<file path="config.mk">
export PLATFORM = ihp-sg13g2
export DESIGN_NAME = apb_master
export DESIGN_NICKNAME = d
export VERILOG_FILES = /design/src/rtl/apb_pkg.sv /design/src/rtl/apb_timeout_ctr.sv /design/src/rtl/apb_master.sv
export SDC_FILE = /design/constraint.sdc
export NUM_CORES = 1
export LEC_CHECK = 0
export ABC_AREA = 0
export BUFFER_PORTS_ARGS = -buffer_cell sg13g2_buf_2
export CAP_MARGIN = 20
export CORE_UTILIZATION = 53
export CTS_BUF_LIST = sg13g2_buf_2 sg13g2_buf_4 sg13g2_buf_8
export DETAILED_ROUTE_END_ITERATION = 8
export HOLD_SLACK_MARGIN = 0.12
export PLACE_DENSITY = 0.89
export SLEW_MARGIN = 10
export SYNTH_ARGS = -nofsm -noshare
export SYNTH_HDL_FRONTEND = slang
export SYNTH_SLANG_ARGS = --single-unit
</file>
<file path="constraint.sdc">
create_clock -name PCLK -period 5.4 [get_ports PCLK]
set_input_delay 1.08 -clock PCLK [delete_from_list [all_inputs] [get_ports PCLK]]
set_output_delay 1.08 -clock PCLK [all_outputs]
set_load 0.05 [all_outputs]
</file>
<file path="src/rtl/apb_pkg.sv">
// Shared APB definitions: FSM state encoding and default bus widths.
// Used by apb_master and by the apb_slave benches.
package apb_pkg;

  localparam int APB_ADDR_W = 32;
  localparam int APB_DATA_W = 32;

  typedef logic [1:0] apb_state_t;

  localparam logic [1:0] ST_IDLE   = 2'd0;
  localparam logic [1:0] ST_SETUP  = 2'd1;
  localparam logic [1:0] ST_ACCESS = 2'd2;

  // Counter width able to hold values up to n (n >= 1).
  function automatic int cnt_width(input int n);
    return $clog2(n) + 1;
  endfunction

endpackage

</file>
<file path="src/rtl/apb_timeout_ctr.sv">
// ACCESS-phase wait counter; expired flags TIMEOUT_CYC-1 stalled cycles.
// Only instantiated when APB_TIMEOUT_EN is defined.
module apb_timeout_ctr
  import apb_pkg::*;
#(
  parameter int TIMEOUT_CYC = 16
) (
  input  logic clk,
  input  logic rst,
  input  logic clear,
  input  logic inc,
  output logic expired
);

  localparam int CW = cnt_width(TIMEOUT_CYC);

  logic [CW-1:0] cnt;

  assign expired = (cnt == CW'(TIMEOUT_CYC - 1));

  always_ff @(posedge clk or posedge rst) begin
    if (rst) begin
      cnt <= '0;
    end else if (clear) begin
      cnt <= '0;
    end else if (inc && !expired) begin
      cnt <= cnt + 1'b1;
    end
  end

endmodule

</file>
<file path="src/rtl/apb_master.sv">
// APB requester: valid/ready command port to APB SETUP/ACCESS, one-cycle response.
// Define APB_TIMEOUT_EN to abort ACCESS phases that stall for TIMEOUT_CYC cycles.
module apb_master
  import apb_pkg::*;
#(
  parameter int ADDR_W      = APB_ADDR_W,
  parameter int DATA_W      = APB_DATA_W,
  parameter int TIMEOUT_CYC = 16
) (
  input  logic              PCLK,
  input  logic              PRESET,
  input  logic              cmd_valid,
  output logic              cmd_ready,
  input  logic              cmd_write,
  input  logic [ADDR_W-1:0] cmd_addr,
  input  logic [DATA_W-1:0] cmd_wdata,
  output logic              rsp_valid,
  output logic [DATA_W-1:0] rsp_rdata,
  output logic              rsp_err,
  output logic              PSEL,
  output logic              PENABLE,
  output logic              PWRITE,
  output logic [ADDR_W-1:0] PADDR,
  output logic [DATA_W-1:0] PWDATA,
  input  logic [DATA_W-1:0] PRDATA,
  input  logic              PREADY
);

  apb_state_t state;
  apb_state_t state_nx;
  logic       accept;
  logic       done;
  logic       abort;

  assign accept  = cmd_valid & cmd_ready;
  assign done    = (state == ST_ACCESS) & PREADY;
  assign PSEL    = (state != ST_IDLE);
  assign PENABLE = (state == ST_ACCESS);

`ifdef APB_TIMEOUT_EN
  logic expired;

  // Cleared during SETUP so every ACCESS phase starts counting from zero.
  apb_timeout_ctr #(
    .TIMEOUT_CYC(TIMEOUT_CYC)
  ) u_timeout_ctr (
    .clk    (PCLK),
    .rst    (PRESET),
    .clear  (state == ST_SETUP),
    .inc    ((state == ST_ACCESS) && !PREADY),
    .expired(expired)
  );

  // PREADY on the same edge wins over the timeout.
  assign abort = (state == ST_ACCESS) & !PREADY & expired;
`else
  logic unused_timeout;
  assign unused_timeout = |TIMEOUT_CYC;
  assign abort          = 1'b0;
`endif

  always_comb begin
    state_nx = state;
    case (state)
      ST_IDLE:   if (accept) state_nx = ST_SETUP;
      ST_SETUP:  state_nx = ST_ACCESS;
      ST_ACCESS: if (done || abort) state_nx = ST_IDLE;
      default:   state_nx = ST_IDLE;
    endcase
  end

  // Control: FSM and command handshake
  always_ff @(posedge PCLK or posedge PRESET) begin
    if (PRESET) begin
      state     <= ST_IDLE;
      cmd_ready <= 1'b0;
    end else begin
      state     <= state_nx;
      cmd_ready <= (state_nx == ST_IDLE);
    end
  end

  // Request registers: held from accept until the next accept
  always_ff @(posedge PCLK or posedge PRESET) begin
    if (PRESET) begin
      PWRITE <= 1'b0;
      PADDR  <= '0;
      PWDATA <= '0;
    end else if (accept) begin
      PWRITE <= cmd_write;
      PADDR  <= cmd_addr;
      PWDATA <= cmd_wdata;
    end
  end

  // Response: pulse for one cycle after completion or abort
  always_ff @(posedge PCLK or posedge PRESET) begin
    if (PRESET) begin
      rsp_valid <= 1'b0;
      rsp_err   <= 1'b0;
      rsp_rdata <= '0;
    end else begin
      rsp_valid <= done | abort;
      rsp_err   <= abort;
      if (done) begin
        rsp_rdata <= PWRITE ? '0 : PRDATA;
      end else if (abort) begin
        rsp_rdata <= '0;
      end
    end
  end

endmodule

</file>
-- After elaboration in Yosys (flattened, before gate mapping)
Index checks and enable logic that the tools add are counted.
- flip-flop bits (word level): 101
- logic and storage cells: 19
- output and inout bits: 102
- input port bits: 101
- equal/unequal tests: 2
- mux-type cells: 5
- bitwise gates (word level): 2
- reduce and logical (&&, ||, !) cells: 3
- operators by type and width (operator ; number):
    $mux W32 ; 2
    $pmux W2 S3 ; 1
    $logic_not A2 Y1 ; 2
    $mux W2 ; 2
    $and A1 B1 Y1 ; 2
    $eq A2 B1 Y1 const B ; 1
    $eq A2 B2 Y1 const B ; 1
    $reduce_bool A2 Y1 ; 1

-- Logic depth before layout (Yosys ltp)
Gate-level depths: netlist of the first run.
- depth in word-level cells: 5
- gate-level depth with buffers: 5
- depth with buffers taken out: 2

-- Worst setup path after synthesis of the first run
Ideal clock, no wire load.
- kind: input to register
- start point: input cmd_valid
- end point: register PADDR[0]
- setup time: 0.123 ns
- path buffers: 3
- required time: 5.277 ns
- data arrival time: 1.550 ns
- cell stages on the path: 5
- slack: 3.727 ns
- cells stage by stage: and2_1 > buf_8 > buf_16 > buf_16 > mux2_1
- longest elaborated chain between the ends: 1
- ends and longest elaborated chain (what ; line ; RTL):
    start, declared ; apb_master.sv:12 ; input logic cmd_valid,
    $and A1 B1 Y1 ; apb_master.sv:35 ; assign accept = cmd_valid & cmd_ready;
    end signal, assigned ; apb_master.sv:91 ; PADDR <= cmd_addr;
    end, declared ; apb_master.sv:23 ; output logic [ADDR_W-1:0] PADDR,
Every way passes these cells.
A chain may end at the register's enable or synchronous reset.

-- Final worst setup path of the first run
- start point: input cmd_valid
- end point: register PWDATA[28]
- longest elaborated chain between the ends: 1
- ends and longest elaborated chain (what ; line ; RTL):
    $and A1 B1 Y1 ; apb_master.sv:35 ;
    end signal, assigned ; apb_master.sv:92 ; PWDATA <= cmd_wdata;
    end, declared ; apb_master.sv:24 ; output logic [DATA_W-1:0] PWDATA,
Every way passes these cells.

==> results, run 1 <==
- In this run the worst path has a maximum fanout of 8.
- The post-synthesis instance total is 260.
- The last weighted congestion value of the routability-driven placer is 0.5768.
- The count of boundary I/O pins is roughly 200.
- The number of setup buffers added after CTS is 0.
- STA classifies the critical path endpoint as a flop.
- The via count of the first global-routing pass is 3,046.
- Power spread over the standard cell area amounts to 340.4 nW/um2.
- The number of well taps is 0.
- The number of antenna violations at the first check in global routing is 0.
- The final number of setup-violating endpoints is 0.
- The final critical path time including I/O delays and setup is ~2200 ps.
- In this run the core area contains 31 standard-cell rows.
- TritonCTS built the clock tree.
- The post-placement cell count is between 400 and 500.
- The x dimension of the die is 154.2 um.
- Once the floorplan was initialized, standard cells occupied 54.24% of the core.
- The number of vias per cell after detailed routing is between 5 and 6.
- The static leakage power is 342.1 nW.
- The clock drives 101 sinks.
- The total overflow left after global routing is 0.
- In the layout the commonest cells are sg13g2_buf_2 (201), sg13g2_dfrbpq_1 (101), sg13g2_mux2_1 (98).
- The first global-routing pass estimated 23,350 um of wire.
- The path class of the lowest-slack min-delay path is flop to flop.
- Across all register-to-register paths, the minimum setup slack is 3840 ps.
- The setup skew after layout is 3.053 ps.
- The final instance count without filler cells is 506.
- Summing the sequential cell areas from Yosys gives 65.66% of the chip area.
- The number of nets in the synthesized netlist is 361.
- Summed over its instances, the top area cell type makes up 65.66% of the synthesized netlist area.
- The source of the critical timing path is cmd_valid.
- After layout, the design draws a total of ~3.3 mW.
- The iteration-0 DRC count of the detailed router is 131.
- Sorting the synthesized cells by area gives the leading types as sg13g2_dfrbpq_1 (66%), sg13g2_mux2_1 (24%), sg13g2_nor2b_1 (4.0%).
- The run finished, with violations left.
- The synthesized netlist contains 16 unique library cells.
- The number of max-fanout violations in the final report came to 1.
- After detailed routing, the total wire length is 15,910 um.
- The number of antenna diodes in the final layout is 0.
- The routed layout has around 2,700 vias.
- The floorplan die area is 23,790 um2.
- Counting along the longest clock path gives a buffer depth of 2.
- After floorplanning, the core was sized to cover 13,890 um2.
- The first-pass iteration count of the detailed router is 4.
- Clock latency on the worst-skew pair, taken at its later pin, is 330 ps.
- Across the run, the number of max-cap violations was 0.
- The max-slew violation total from the final report is 0.
- IR analysis of the VDD net gives a maximum drop of 0.004237 V.
- The number of hold violations in the final report came to 0.
- The global routing usage summed across all routing layers is 8.943%.
- The beginning of the worst register-to-register path is cmd_ready.
- STA puts the critical path data required time at 5620 ps.
- In this run the tightest slew margin relative to its limit is approximately 85%.
- In this run the vertical extent of the chip is 154.2 um.
- The hold buffer count at cts is 0.
- The count of nets left with antenna violations once routing finished came out at 0.
- The fmax is 462.7 MHz.
- For this run, the number of Yosys warnings is 1.
- Input and output buffers added on the ports amount to 201.
- For the worst setup path, the data arrival time is 2380 ps.
- The total clock buffers created by CTS is 17.
- The final layout contains 598 nets.
- In this run the most critical hold path is launched from cmd_ready.
- The total number of H-tree levels is 4.
- The maximum number of pins on one net before global-route repair is 17.
- The share of cells above drive strength 1 is 43.08%.
- After detailed routing, the average wire length per cell comes to 31.44 um.
- The post-route DRC violation count is 0.
- The placed wire-length estimate is 13,180 um.
- The checks that failed: max-fanout violations.
- Following the worst setup path forward leads to its endpoint at PWDATA[28].
- Final hold analysis gives a worst-case slack of 294.8 ps.
- The type of the setup path with the least slack is input port to flop.
- The fill cell instance count of the final layout is 621.
- Dividing the synthesized area by the synthesized cell count gives 28.98 um2.
- The clock root buffer is sg13g2_buf_4.
- Setup repair after global routing left no endpoint under its margin.
- The most common library cell in the layout ignoring fill and taps is sg13g2_buf_2.
- The cell area that synthesis handed to floorplanning was 7535 um2.
- The synthesis-stage register bit count is between 100 and 150.
- The actual transition at the worst max-transition pin is 366.7 ps.
- The relative area change from synthesis to final layout is 27.88%.
- The final setup TNS is 0 ps.
- The endpoint identified for the worst register-to-register timing path is PWDATA[28].
- The number of cell instances on the worst register-to-register path is 6.
- The type of element launching the critical path is an input port.
- Summed over all instances, the cell type with the most area after synthesis is sg13g2_dfrbpq_1.
- The quantity of gates resized following cts is 0.
- Dividing the final minimum period by the clock period gives 40.02%.
- The post-CTS clock slew at the launch and capture registers of the worst setup and hold paths is 40 ps.
-- cell type report --
type,instances,area (um2),share of cell area (%)
tie,1,7.258,0.07532
sequential,101,4948,51.35
multi-input combinational,139,2148,22.29
inverter,2,10.89,0.1130
clock buffer,17,391.9,4.067
clock inverter,11,59.88,0.6214
timing repair buffer,235,2070,21.48
-- metal layers --
| metal | routed length (um) | vias to the layer above | GRT usage, % |
|---|---|---|---|
| Metal3 | 6738 | 12 | 13.47 |
| Metal1 | - | 1455 | - |
| Metal4 | 50 | 0 | 0 |
| Metal5 | 0 | - | 0 |
| Metal2 | 9119 | 1252 | 23.48 |
-- synthesized netlist by cell type --
master           instances
sg13g2_buf_1             4
sg13g2_inv_1             2
sg13g2_buf_8             6
sg13g2_o21ai_1           2
sg13g2_dfrbpq_1        101
sg13g2_nor2_1            2
sg13g2_buf_16            5
sg13g2_tielo             1
sg13g2_nand3b_1          1
sg13g2_nand2_1           1
sg13g2_buf_2             1
sg13g2_and2_1            1
sg13g2_or2_1             1
sg13g2_buf_4             1
sg13g2_nor2b_1          33
sg13g2_mux2_1           98
-- power by group --
| group | switching (mW) | internal (mW) | total (mW) |
|---|---|---|---|
| clock network | 0.181 | 0.230 | 0.410 |
| logic | 0.819 | 0.447 | 1.27 |
| registers | 0.122 | 1.48 | 1.60 |
| total | 1.12 | 2.16 | 3.28 |
-- stage by stage --
step	worst slack, ps	utilization [%]	area, um2
floorplan	2374	-	7535
global placement	2957	66.11	9184
detailed placement	2851	66.11	9184
CTS	3220	69.36	9636
global route	3094	69.36	9636
finish	3239	69.36	9636
-- worst min-delay path by stage --
stage / slack, ps / end / cells past startpoint
6_report: 290 / state[0] / 2
4_1_cts: 300 / state[0] / 2
3_3_place_gp: 280 / state[0] / 2
3_5_place_dp: 290 / state[0] / 2
2_1_floorplan: 310 / cmd_ready / 2
5_1_grt: 310 / state[0] / 2
-- critical path: stages --
cell	delay, ps
sg13g2_buf_2	60
sg13g2_and2_1	150
sg13g2_buf_1	200
sg13g2_buf_1	220
sg13g2_buf_1	220
sg13g2_buf_1	250
sg13g2_mux2_1	210
-- sequential cells by signal, summed over array words and instances, names as in the netlist --
signal / count
rsp_rdata: 32
rsp_valid: 1
cmd_ready: 1
PWDATA: 32
state: 2
PADDR: 32
PWRITE: 1
-- cell families (layout without fill, tap and decap cells) --
group           Yosys count  count (layout)  share of synthesized area [%]
compound gates            2               2                         0.2408
buf+inv                  19             265                          5.731
flops                   101             101                          65.66
mux                      98              98                          23.60
other cells               1               1                        0.09632
simple gates             39              39                          4.671
Note: power is estimated with default switching activity, not from simulation.
==> run 2, diff against run 1 <==
--- a/config.mk
+++ b/config.mk
@@ -8,11 +8,11 @@
 export ABC_AREA = 0
 export BUFFER_PORTS_ARGS = -buffer_cell sg13g2_buf_2
 export CAP_MARGIN = 20
-export CORE_UTILIZATION = 53
+export CORE_UTILIZATION = 44
 export CTS_BUF_LIST = sg13g2_buf_2 sg13g2_buf_4 sg13g2_buf_8
 export DETAILED_ROUTE_END_ITERATION = 8
 export HOLD_SLACK_MARGIN = 0.12
-export PLACE_DENSITY = 0.89
+export PLACE_DENSITY = 0.79
 export SLEW_MARGIN = 10
 export SYNTH_ARGS = -nofsm -noshare
 export SYNTH_HDL_FRONTEND = slang
==> constraint.sdc (replaced) <==
create_clock -name PCLK -period 1.9 [get_ports PCLK]
set_input_delay 0.38 -clock PCLK [delete_from_list [all_inputs] [get_ports PCLK]]
set_output_delay 0.38 -clock PCLK [all_outputs]
set_load 0.05 [all_outputs]
==> results, run 2 (synthesis gave the netlist of run 1 again) <==
- The setup skew after layout is 3.323 ps.
- The final reports fail on max-fanout violations.
- The max-slew violation total from the final report is 0.
- For the worst setup path, the data required time is 1520 ps.
- The final non-filler cell area is 9723 um2.
- The routed wire length per instance is 30.25 um.
- The clock net in this run drives a total of 101 sinks.
- The number of nets in the layout is ~610.
- The number of clock buffers added by TritonCTS is 17.
- The congestion estimate from routability-driven global placement came to between 0.5 and 0.6.
- Setup repair after global routing left no endpoint under its margin.
- Global routing consumed, over all layers together, 7.639% of the routing resources.
- The critical path capture point type is an output port.
- For this run, design rule violations remaining after detail routing come to 0.
- The final worst-path cycle share is between 60% and 70%.
- After clock tree synthesis, the clock-pin slew on the worst setup and hold paths is 40 ps.
- The placeable core area is 16,780 um2.
- The global route total overflow is 0.
- The worst setup path is launched from a flop.
- On the final layout, the worst hold slack is 211.2 ps.
- After detailed placement, the total cell area comes to 9272 um2.
- For the pin with the worst max-slew slack, the measured transition is ~310 ps.
- Before CTS, the worst setup slack after placement is 541.2 ps.
- In this run, the number of DRC markers left after iteration 0 of detailed routing was 78.
- The maximum vdd drop is between 0.005 and 0.006 V.
- The number of max-capacitance violations reported is 0.
- The placed wire-length estimate is 12,900 um.
- The data arrival time of the critical path is 870 ps.
- Relative to the synthesized area, the layout overhead comes to 29.04%.
- The number of buffers added for setup after CTS is 0.
- The final antenna diode count is 0.
- The total power is 9.310 mW.
- The cell with the biggest individual delay on the critical path is sg13g2_dfrbpq_1.
- TritonCTS built the clock tree.
- The beginning of the worst register-to-register path is cmd_ready.
- The die is 165.9 um tall.
- The initial utilization of the core area, before any placement, comes to ~45%.
- Entering global routing, the biggest net connects 17 pins.
- On the critical path the largest part of the delay comes from flip-flops.
- Static timing analysis puts the maximum clock frequency at 802.2 MHz.
- The number of well taps is 0.
- The buffer levels on the longest clock path is 2.
- The detail route stage leaves a number of antenna-violating nets equal to 0.
- Port buffering added between 200 and 250 buffers.
- The post-route netlist has between 40% and 50% of its cells at a drive strength greater than 1.
- The count of boundary I/O pins is 203.
- Wire segments on Metal3 add up to 7087 um in the final route.
- The setup slack of the critical path after layout is 653.5 ps.
- The final number of setup-violating endpoints is 0.
- The number of hold violations in the final report was 0.
- Leaving out fill and tap cells, the most frequent cell in the layout is sg13g2_buf_2.
- The total number of H-tree levels is 4.
- The clock network latency to the later pin of the worst-skew pair is 340 ps.
- The static leakage power is 520.4 nW.
- The number of vias per cell after detailed routing is 5.256.
- In this run the core area contains 34 standard-cell rows.
- Tracing the worst setup path back leads to its startpoint at state[1].
- The routed length on Metal2 is 8467 um.
- Measured against its own limit, the worst slew margin works out to approximately 88%.
- For this run, the slowest stage of the critical path takes 230 ps.
- The largest registers in the layout are PADDR x32, PWDATA x32, rsp_rdata x32.
- The number of max-fanout violations in the final report came to 1.
- The wire length of the first global-routing pass is 23,280 um.
- The final wirelength is ~16,000 um.
- The quantity of gates resized following cts is 0.
- The number of antenna violations at the first check in global routing is 0.
- In the final layout, flip-flops and latches occupy 4948 um2.
- The floorplan die area is roughly 28,000 um2.
- The final setup TNS is 0 ps.
- The critical path goes through nor2b_1, buf_2.
- The routed wire length on Metal4 is 22 um.
- The final critical path time including I/O delays and setup is 1247 ps.
- Power spread over the standard cell area amounts to 957.5 nW/um2.
- The path class of the lowest-slack min-delay path is input port to flop.
- In this run the most critical hold path is launched from cmd_valid.
- The tree is rooted in a sg13g2_buf_4.
- For this run, the detailed router's first-pass iteration total came to 4.
- The via count of the first global-routing pass is 3,077.
- The number of buffers and inverters on the critical path is 1.
- The run finished, with violations left.
- Leaving out fill and tap cells, the most frequent cells in the layout are sg13g2_buf_2 (203), sg13g2_dfrbpq_1 (101), sg13g2_mux2_1 (98).
- For this design, the CTS-stage hold fixing added 0 buffers.
- The worst setup path is of the flop to output port kind.
- The total number of vias is about 2,700.
- The area taken by multi-input logic gates is 2148 um2.
- The x dimension of the die is 165.9 um.
- The highest fanout seen on the critical path is 5.
- After filler insertion, the fill cell instance count of the layout stands at 831.
-- run 2: cell count changes in the layout (fill, tap and decap cells not counted), sizes merged --
cell	previous run	this run
buf	252	261
-- run 2: routing by layer --
| metal | share of wire [%] | up-vias | global-route usage (%) |
|---|---|---|---|
| Metal3 | 45 | 6 | 12.46 |
| Metal5 | 0 | - | 0 |
| Metal2 | 54 | 1232 | 18.79 |
| Metal1 | - | 1469 | - |
| Metal4 | 0.14 | 0 | 0 |
-- run 2: metrics by stage --
stage / utilization, % / std cells
2_1_floorplan: - / 260
3_3_place_gp: 55.26 / 487
3_5_place_dp: 55.26 / 487
4_1_cts: 57.95 / 515
5_1_grt: 57.95 / 515
6_report: 57.95 / 515
-- run 2: final cells by class --
type / count / share of cell area [%]
clock buffer: 17 / 4.031
inverter: 2 / 0.1306
timing repair buffer: 244 / 22.17
multi-input combinational: 139 / 22.09
tie: 1 / 0.07464
sequential: 101 / 50.89
clock inverter: 11 / 0.6158
-- run 2: final timing paths --
| path | end | slack (ps) | cells after the start |
|---|---|---|---|
| min in group asynchronous | rsp_rdata[15] | 440 | 3 |
| worst max register to register | PADDR[8] | 770 | 4 |
| worst max-delay path | PENABLE | 650 | 2 |
| worst min-delay path | state[0] | 210 | 3 |
| max in group asynchronous | rsp_rdata[5] | 1070 | 4 |
| worst min register to register | state[0] | 310 | 2 |
-- run 2: tightest hold or removal path, stage by stage --
cell and delay (ps):
sg13g2_buf_2 60, sg13g2_nand2_1 30, sg13g2_nor2_1 40
-- run 2: power by group --
group          total (mW)  internal, mW  switching [mW]
clock network        1.16         0.653           0.510
registers            4.56          4.21           0.350
logic                3.59          1.29            2.30
==> run 3, diff against run 2 <==
--- a/config.mk
+++ b/config.mk
@@ -5,14 +5,14 @@
 export SDC_FILE = /design/constraint.sdc
 export NUM_CORES = 1
 export LEC_CHECK = 0
-export ABC_AREA = 0
+export ABC_AREA = 1
 export BUFFER_PORTS_ARGS = -buffer_cell sg13g2_buf_2
 export CAP_MARGIN = 20
-export CORE_UTILIZATION = 44
+export CORE_UTILIZATION = 50
 export CTS_BUF_LIST = sg13g2_buf_2 sg13g2_buf_4 sg13g2_buf_8
 export DETAILED_ROUTE_END_ITERATION = 8
 export HOLD_SLACK_MARGIN = 0.12
-export PLACE_DENSITY = 0.79
+export PLACE_DENSITY = 0.83
 export SLEW_MARGIN = 10
 export SYNTH_ARGS = -nofsm -noshare
 export SYNTH_HDL_FRONTEND = slang
==> constraint.sdc (replaced) <==
create_clock -name PCLK -period 1.17 [get_ports PCLK]
set_input_delay 0.234 -clock PCLK [delete_from_list [all_inputs] [get_ports PCLK]]
set_output_delay 0.234 -clock PCLK [all_outputs]
set_load 0.05 [all_outputs]
==> results, run 3 <==
- The portion of total power attributed to combinational logic is between 30% and 40%.
- The clock network is responsible for 12.3% of the overall power.
- The x dimension of the die is 162.4 um.
- Cells with a size suffix above 1 make up 29.30% of the layout.
- The floorplan step defined a die boundary enclosing 26,370 um2.
- The via count of the first global-routing pass is 4,375.
- The slack of the worst reg-to-reg path is 240 ps.
- The share of Yosys cell area claimed by the top area cell type is 60.99%.
- The critical path ends at PSEL.
- The relative contribution of sequential cells to total power is between 40% and 50%.
- The max-slew violation total from the final report is 0.
- The worst-case IR drop observed on VDD is 0.02902 V.
- The commonest register cell after synthesis is sg13g2_dfrbpq_1.
- In this run switching power makes up roughly 38% of total power.
- The total number of vias is 4,344.
- The final antenna diode count is 0.
- The relative area change from synthesis to final layout is 43.06%.
- In the final layout, the registers with the most flip-flops are PADDR x32, PWDATA x32, rsp_rdata x32.
- The last weighted congestion value of the routability-driven placer is 0.6128.
- The placeable core area is 15,810 um2.
- During placement, the flow inserted port buffers numbering about 200.
- The highest fanout seen on the critical path is 3.
- Leaving out fill and tap cells, the most frequent cells in the layout are sg13g2_buf_2 (211), sg13g2_nand2_1 (162), sg13g2_dfrbpq_1 (101).
- The routed length on Metal3 is 9018 um.
- The clock passes through at most 2 buffers.
- Max-cap violations in this run came to 0.
- The cell area after technology mapping is 8112 um2.
- The worst register-to-register path ends at PADDR[26].
- The data arrival time of the critical path is ~830 ps.
- In this run the tightest slew margin relative to its limit is 91.40%.
- Wire segments on Metal4 add up to 898 um in the final route.
- The post-synthesis instance total is roughly 470.
- Clock-pin slew was measured on the worst setup and hold paths at 40 ps.
- The cell taking the most area after synthesis is sg13g2_dfrbpq_1.
- Overall power consumption after layout is estimated at 15.56 mW.
- The global route total overflow is 0.
- The floorplan die height is 162.4 um.
- The switching component of the power is 5.836 mW.
- The commonest cells after synthesis are sg13g2_nand2_1 (162), sg13g2_dfrbpq_1 (101), sg13g2_inv_1 (68), sg13g2_o21ai_1 (65), sg13g2_nor2b_1 (33).
- For this run, the total global-route usage over all layers was measured as 10.90%.
- The final worst-path cycle share is 90.96%.
- The cell with the most instances after synthesis is sg13g2_nand2_1.
- The root buffer cell chosen for the clock tree is sg13g2_buf_4.
- The final setup TNS is 0 ps.
- The starting utilization of the core area is 51.32%.
- The path class of the lowest-slack min-delay path is input port to flop.
- The critical path capture point type is an output port.
- Between clock sinks in the finished design, the worst skew comes to 3.486 ps.
- Setup violations remaining at the end of the flow were counted as 0.
- The largest single stage delay on the critical path is ~190 ps.
- The source of the critical timing path is state[1].
- The number of antenna violations at the first check in global routing is 0.
- Setup repair after global routing left no endpoint under its margin.
- Detailed placement ended at an HPWL of 14,560 um.
- The flow ran to the end, but the final reports show violations.
- Dividing the detail-routed wire length by the instance count gives 26.51 um.
- The startpoint identified for the worst register-to-register timing path is cmd_ready.
- The post-route DRC violation count is 0.
- The checks that failed: max-fanout violations.
- In the post-synthesis netlist, the biggest area contributors are sg13g2_dfrbpq_1 (61%), sg13g2_nand2_1 (14%), sg13g2_o21ai_1 (7.3%).
- The actual transition at the worst max-transition pin is 215.7 ps.
- The synthesis-stage register bit count is 101.
- Counting the fill cells in the layout gives 635.
- The type of the setup path with the least slack is flop to output port.
- Power spread over the standard cell area amounts to ~1300 nW/um2.
- The fmax is about 940 MHz.
- The detailed router put a total of 11,520 um of wire on Metal2.
- The Yosys warning count is 1.
- The number of nets in the layout is 901.
- The number of sinks driven by the clock tree is 101.
- STA puts the critical path data required time at 940 ps.
- STA classifies the critical path startpoint as a flop.
- The sequential-to-total area share from yosys stat is 60.99%.
- The number of hold violations in the final report is 0.
- The maximum number of pins on one net before global-route repair is 17.
- Internal power comes to 9.722 mW.
- After detailed routing, the total wire length is between 20,000 and 25,000 um.
- In this run the remaining antenna-violating nets after routing total 0.
- The wire length of the first global-routing pass is ~32,000 um.
- The number of max-fanout violations in the final report is 1.
- The count of boundary I/O pins is approximately 200.
- The H-tree generated during clock tree synthesis spans 4 levels.
- The later pin in the worst-skew pair is clocked with a latency of 340 ps.
- On the critical path, the stage with the largest delay is an instance of sg13g2_dfrbpq_1.
- The number of cell instances on the worst register-to-register path is 5.
- The CTS tree is built.
- The final critical path time including I/O delays and setup is roughly 1100 ps.
- Leaving out fill and tap cells, the most frequent cell in the layout is sg13g2_buf_2.
- Using the TritonRoute via totals, the vias-per-cell ratio works out to 5.370.
- Measured on the finished design, the core utilization comes to ~73%.
- The static leakage power is roughly 380 nW.
- The number of well taps is 0.
- For this block, the initial DRC count from the detailed router was 250.
- Timing analysis after detailed placement gives a worst setup slack of 189.1 ps.
- TritonCTS created 17 clock buffers.
- The average instance in the mapped netlist occupies 17.37 um2.
- Walking the worst path, the cells encountered are inv_1, nand2_1, buf_2.
- The netlist uses 16 different library cells.
- Row generation in the floorplan step produced 33 rows.
- Counting every net in the synthesized netlist gives 568.
- The worst path meets setup with 105.7 ps of slack.
- The first detailed-routing pass took 4 iterations.
==> run 3: changes by cell type after synthesis, sizes merged, moves of 2 or more <==
cell   previous run  this run
buf              17        28
inv               2        69
mux2             98         0
nand2             1       164
nor2              2         4
o21ai             2        65
==> run 3: repair_timing <==
action,in CTS,in global routing
resized for setup,0,0
setup buffers,0,0
hold buffers,77,8
hold endpoints to repair,77,8
==> run 3: metrics by stage <==
step	hold slack, ps	cell area, um2	instances
3_3_place_gp	276.7	9765	696
5_1_grt	120.1	11600	809
2_1_floorplan	343.7	8118	467
3_5_place_dp	280.4	9765	696
4_1_cts	120.9	11470	801
6_report	134.5	11600	809
==> run 3: worst max-delay path, delay by kind of cell, from the launching register on <==
| family | cells | cell delay, ps |
|---|---|---|
| buffers and inverters | 2 | 220 |
| and+or+nand+nor | 1 | 90 |
| DFF | 1 | 190 |
==> run 3: worst min-delay path by stage <==
stage | cells past startpoint | from | endpoint | slack (ps)
6_report | 4 | PRDATA[10] | rsp_rdata[10] | 130
3_3_place_gp | 2 | PADDR[14] | PADDR[14] | 280
5_1_grt | 4 | PRDATA[10] | rsp_rdata[10] | 120
4_1_cts | 4 | PRDATA[25] | rsp_rdata[25] | 120
2_1_floorplan | 2 | cmd_addr[0] | PADDR[0] | 340
3_5_place_dp | 2 | PADDR[14] | PADDR[14] | 280
==> run 3: final cells by class <==
type | count | area [um2] | area share [%]
Clock buffer | 17 | 391.9 | 3.377
Clock inverter | 11 | 59.88 | 0.5159
Inverter | 69 | 386.5 | 3.330
Multi-Input combinational cell | 268 | 2137 | 18.42
Sequential cell | 101 | 4948 | 42.64
Tie cell | 1 | 7.258 | 0.06254
Timing Repair Buffer | 342 | 3674 | 31.66
==> run 3: cells by family (layout without fill, tap and decap cells) <==
| family | Yosys count | after routing | share of synthesized area (%) |
|---|---|---|---|
| compound gates | 65 | 65 | 7.269 |
| buf+inv | 97 | 439 | 12.57 |
| flops | 101 | 101 | 60.99 |
| other cells | 1 | 1 | 0.08947 |
| simple gates | 203 | 203 | 19.08 |
==> run 3: per-layer routing <==
layer	GRT usage (%)	share of wire, %	up-vias
Metal5	0	0.042	-
Metal4	0.6533	4.2	2
Metal3	16.13	42	161
Metal2	28.30	54	2025
Metal1	-	-	2156
==> run 3: power by group through the flow <==
stage / sequential [mW] / clock (mW) / combinational (mW)
floorplan: 9.99 / 0 / 1.75
global placement: 7.53 / 0 / 5.69
detailed placement: 7.55 / 0 / 5.83
CTS: 7.53 / 1.93 / 5.98
global route: 7.67 / 2.07 / 6.44
finish: 7.56 / 1.91 / 6.09
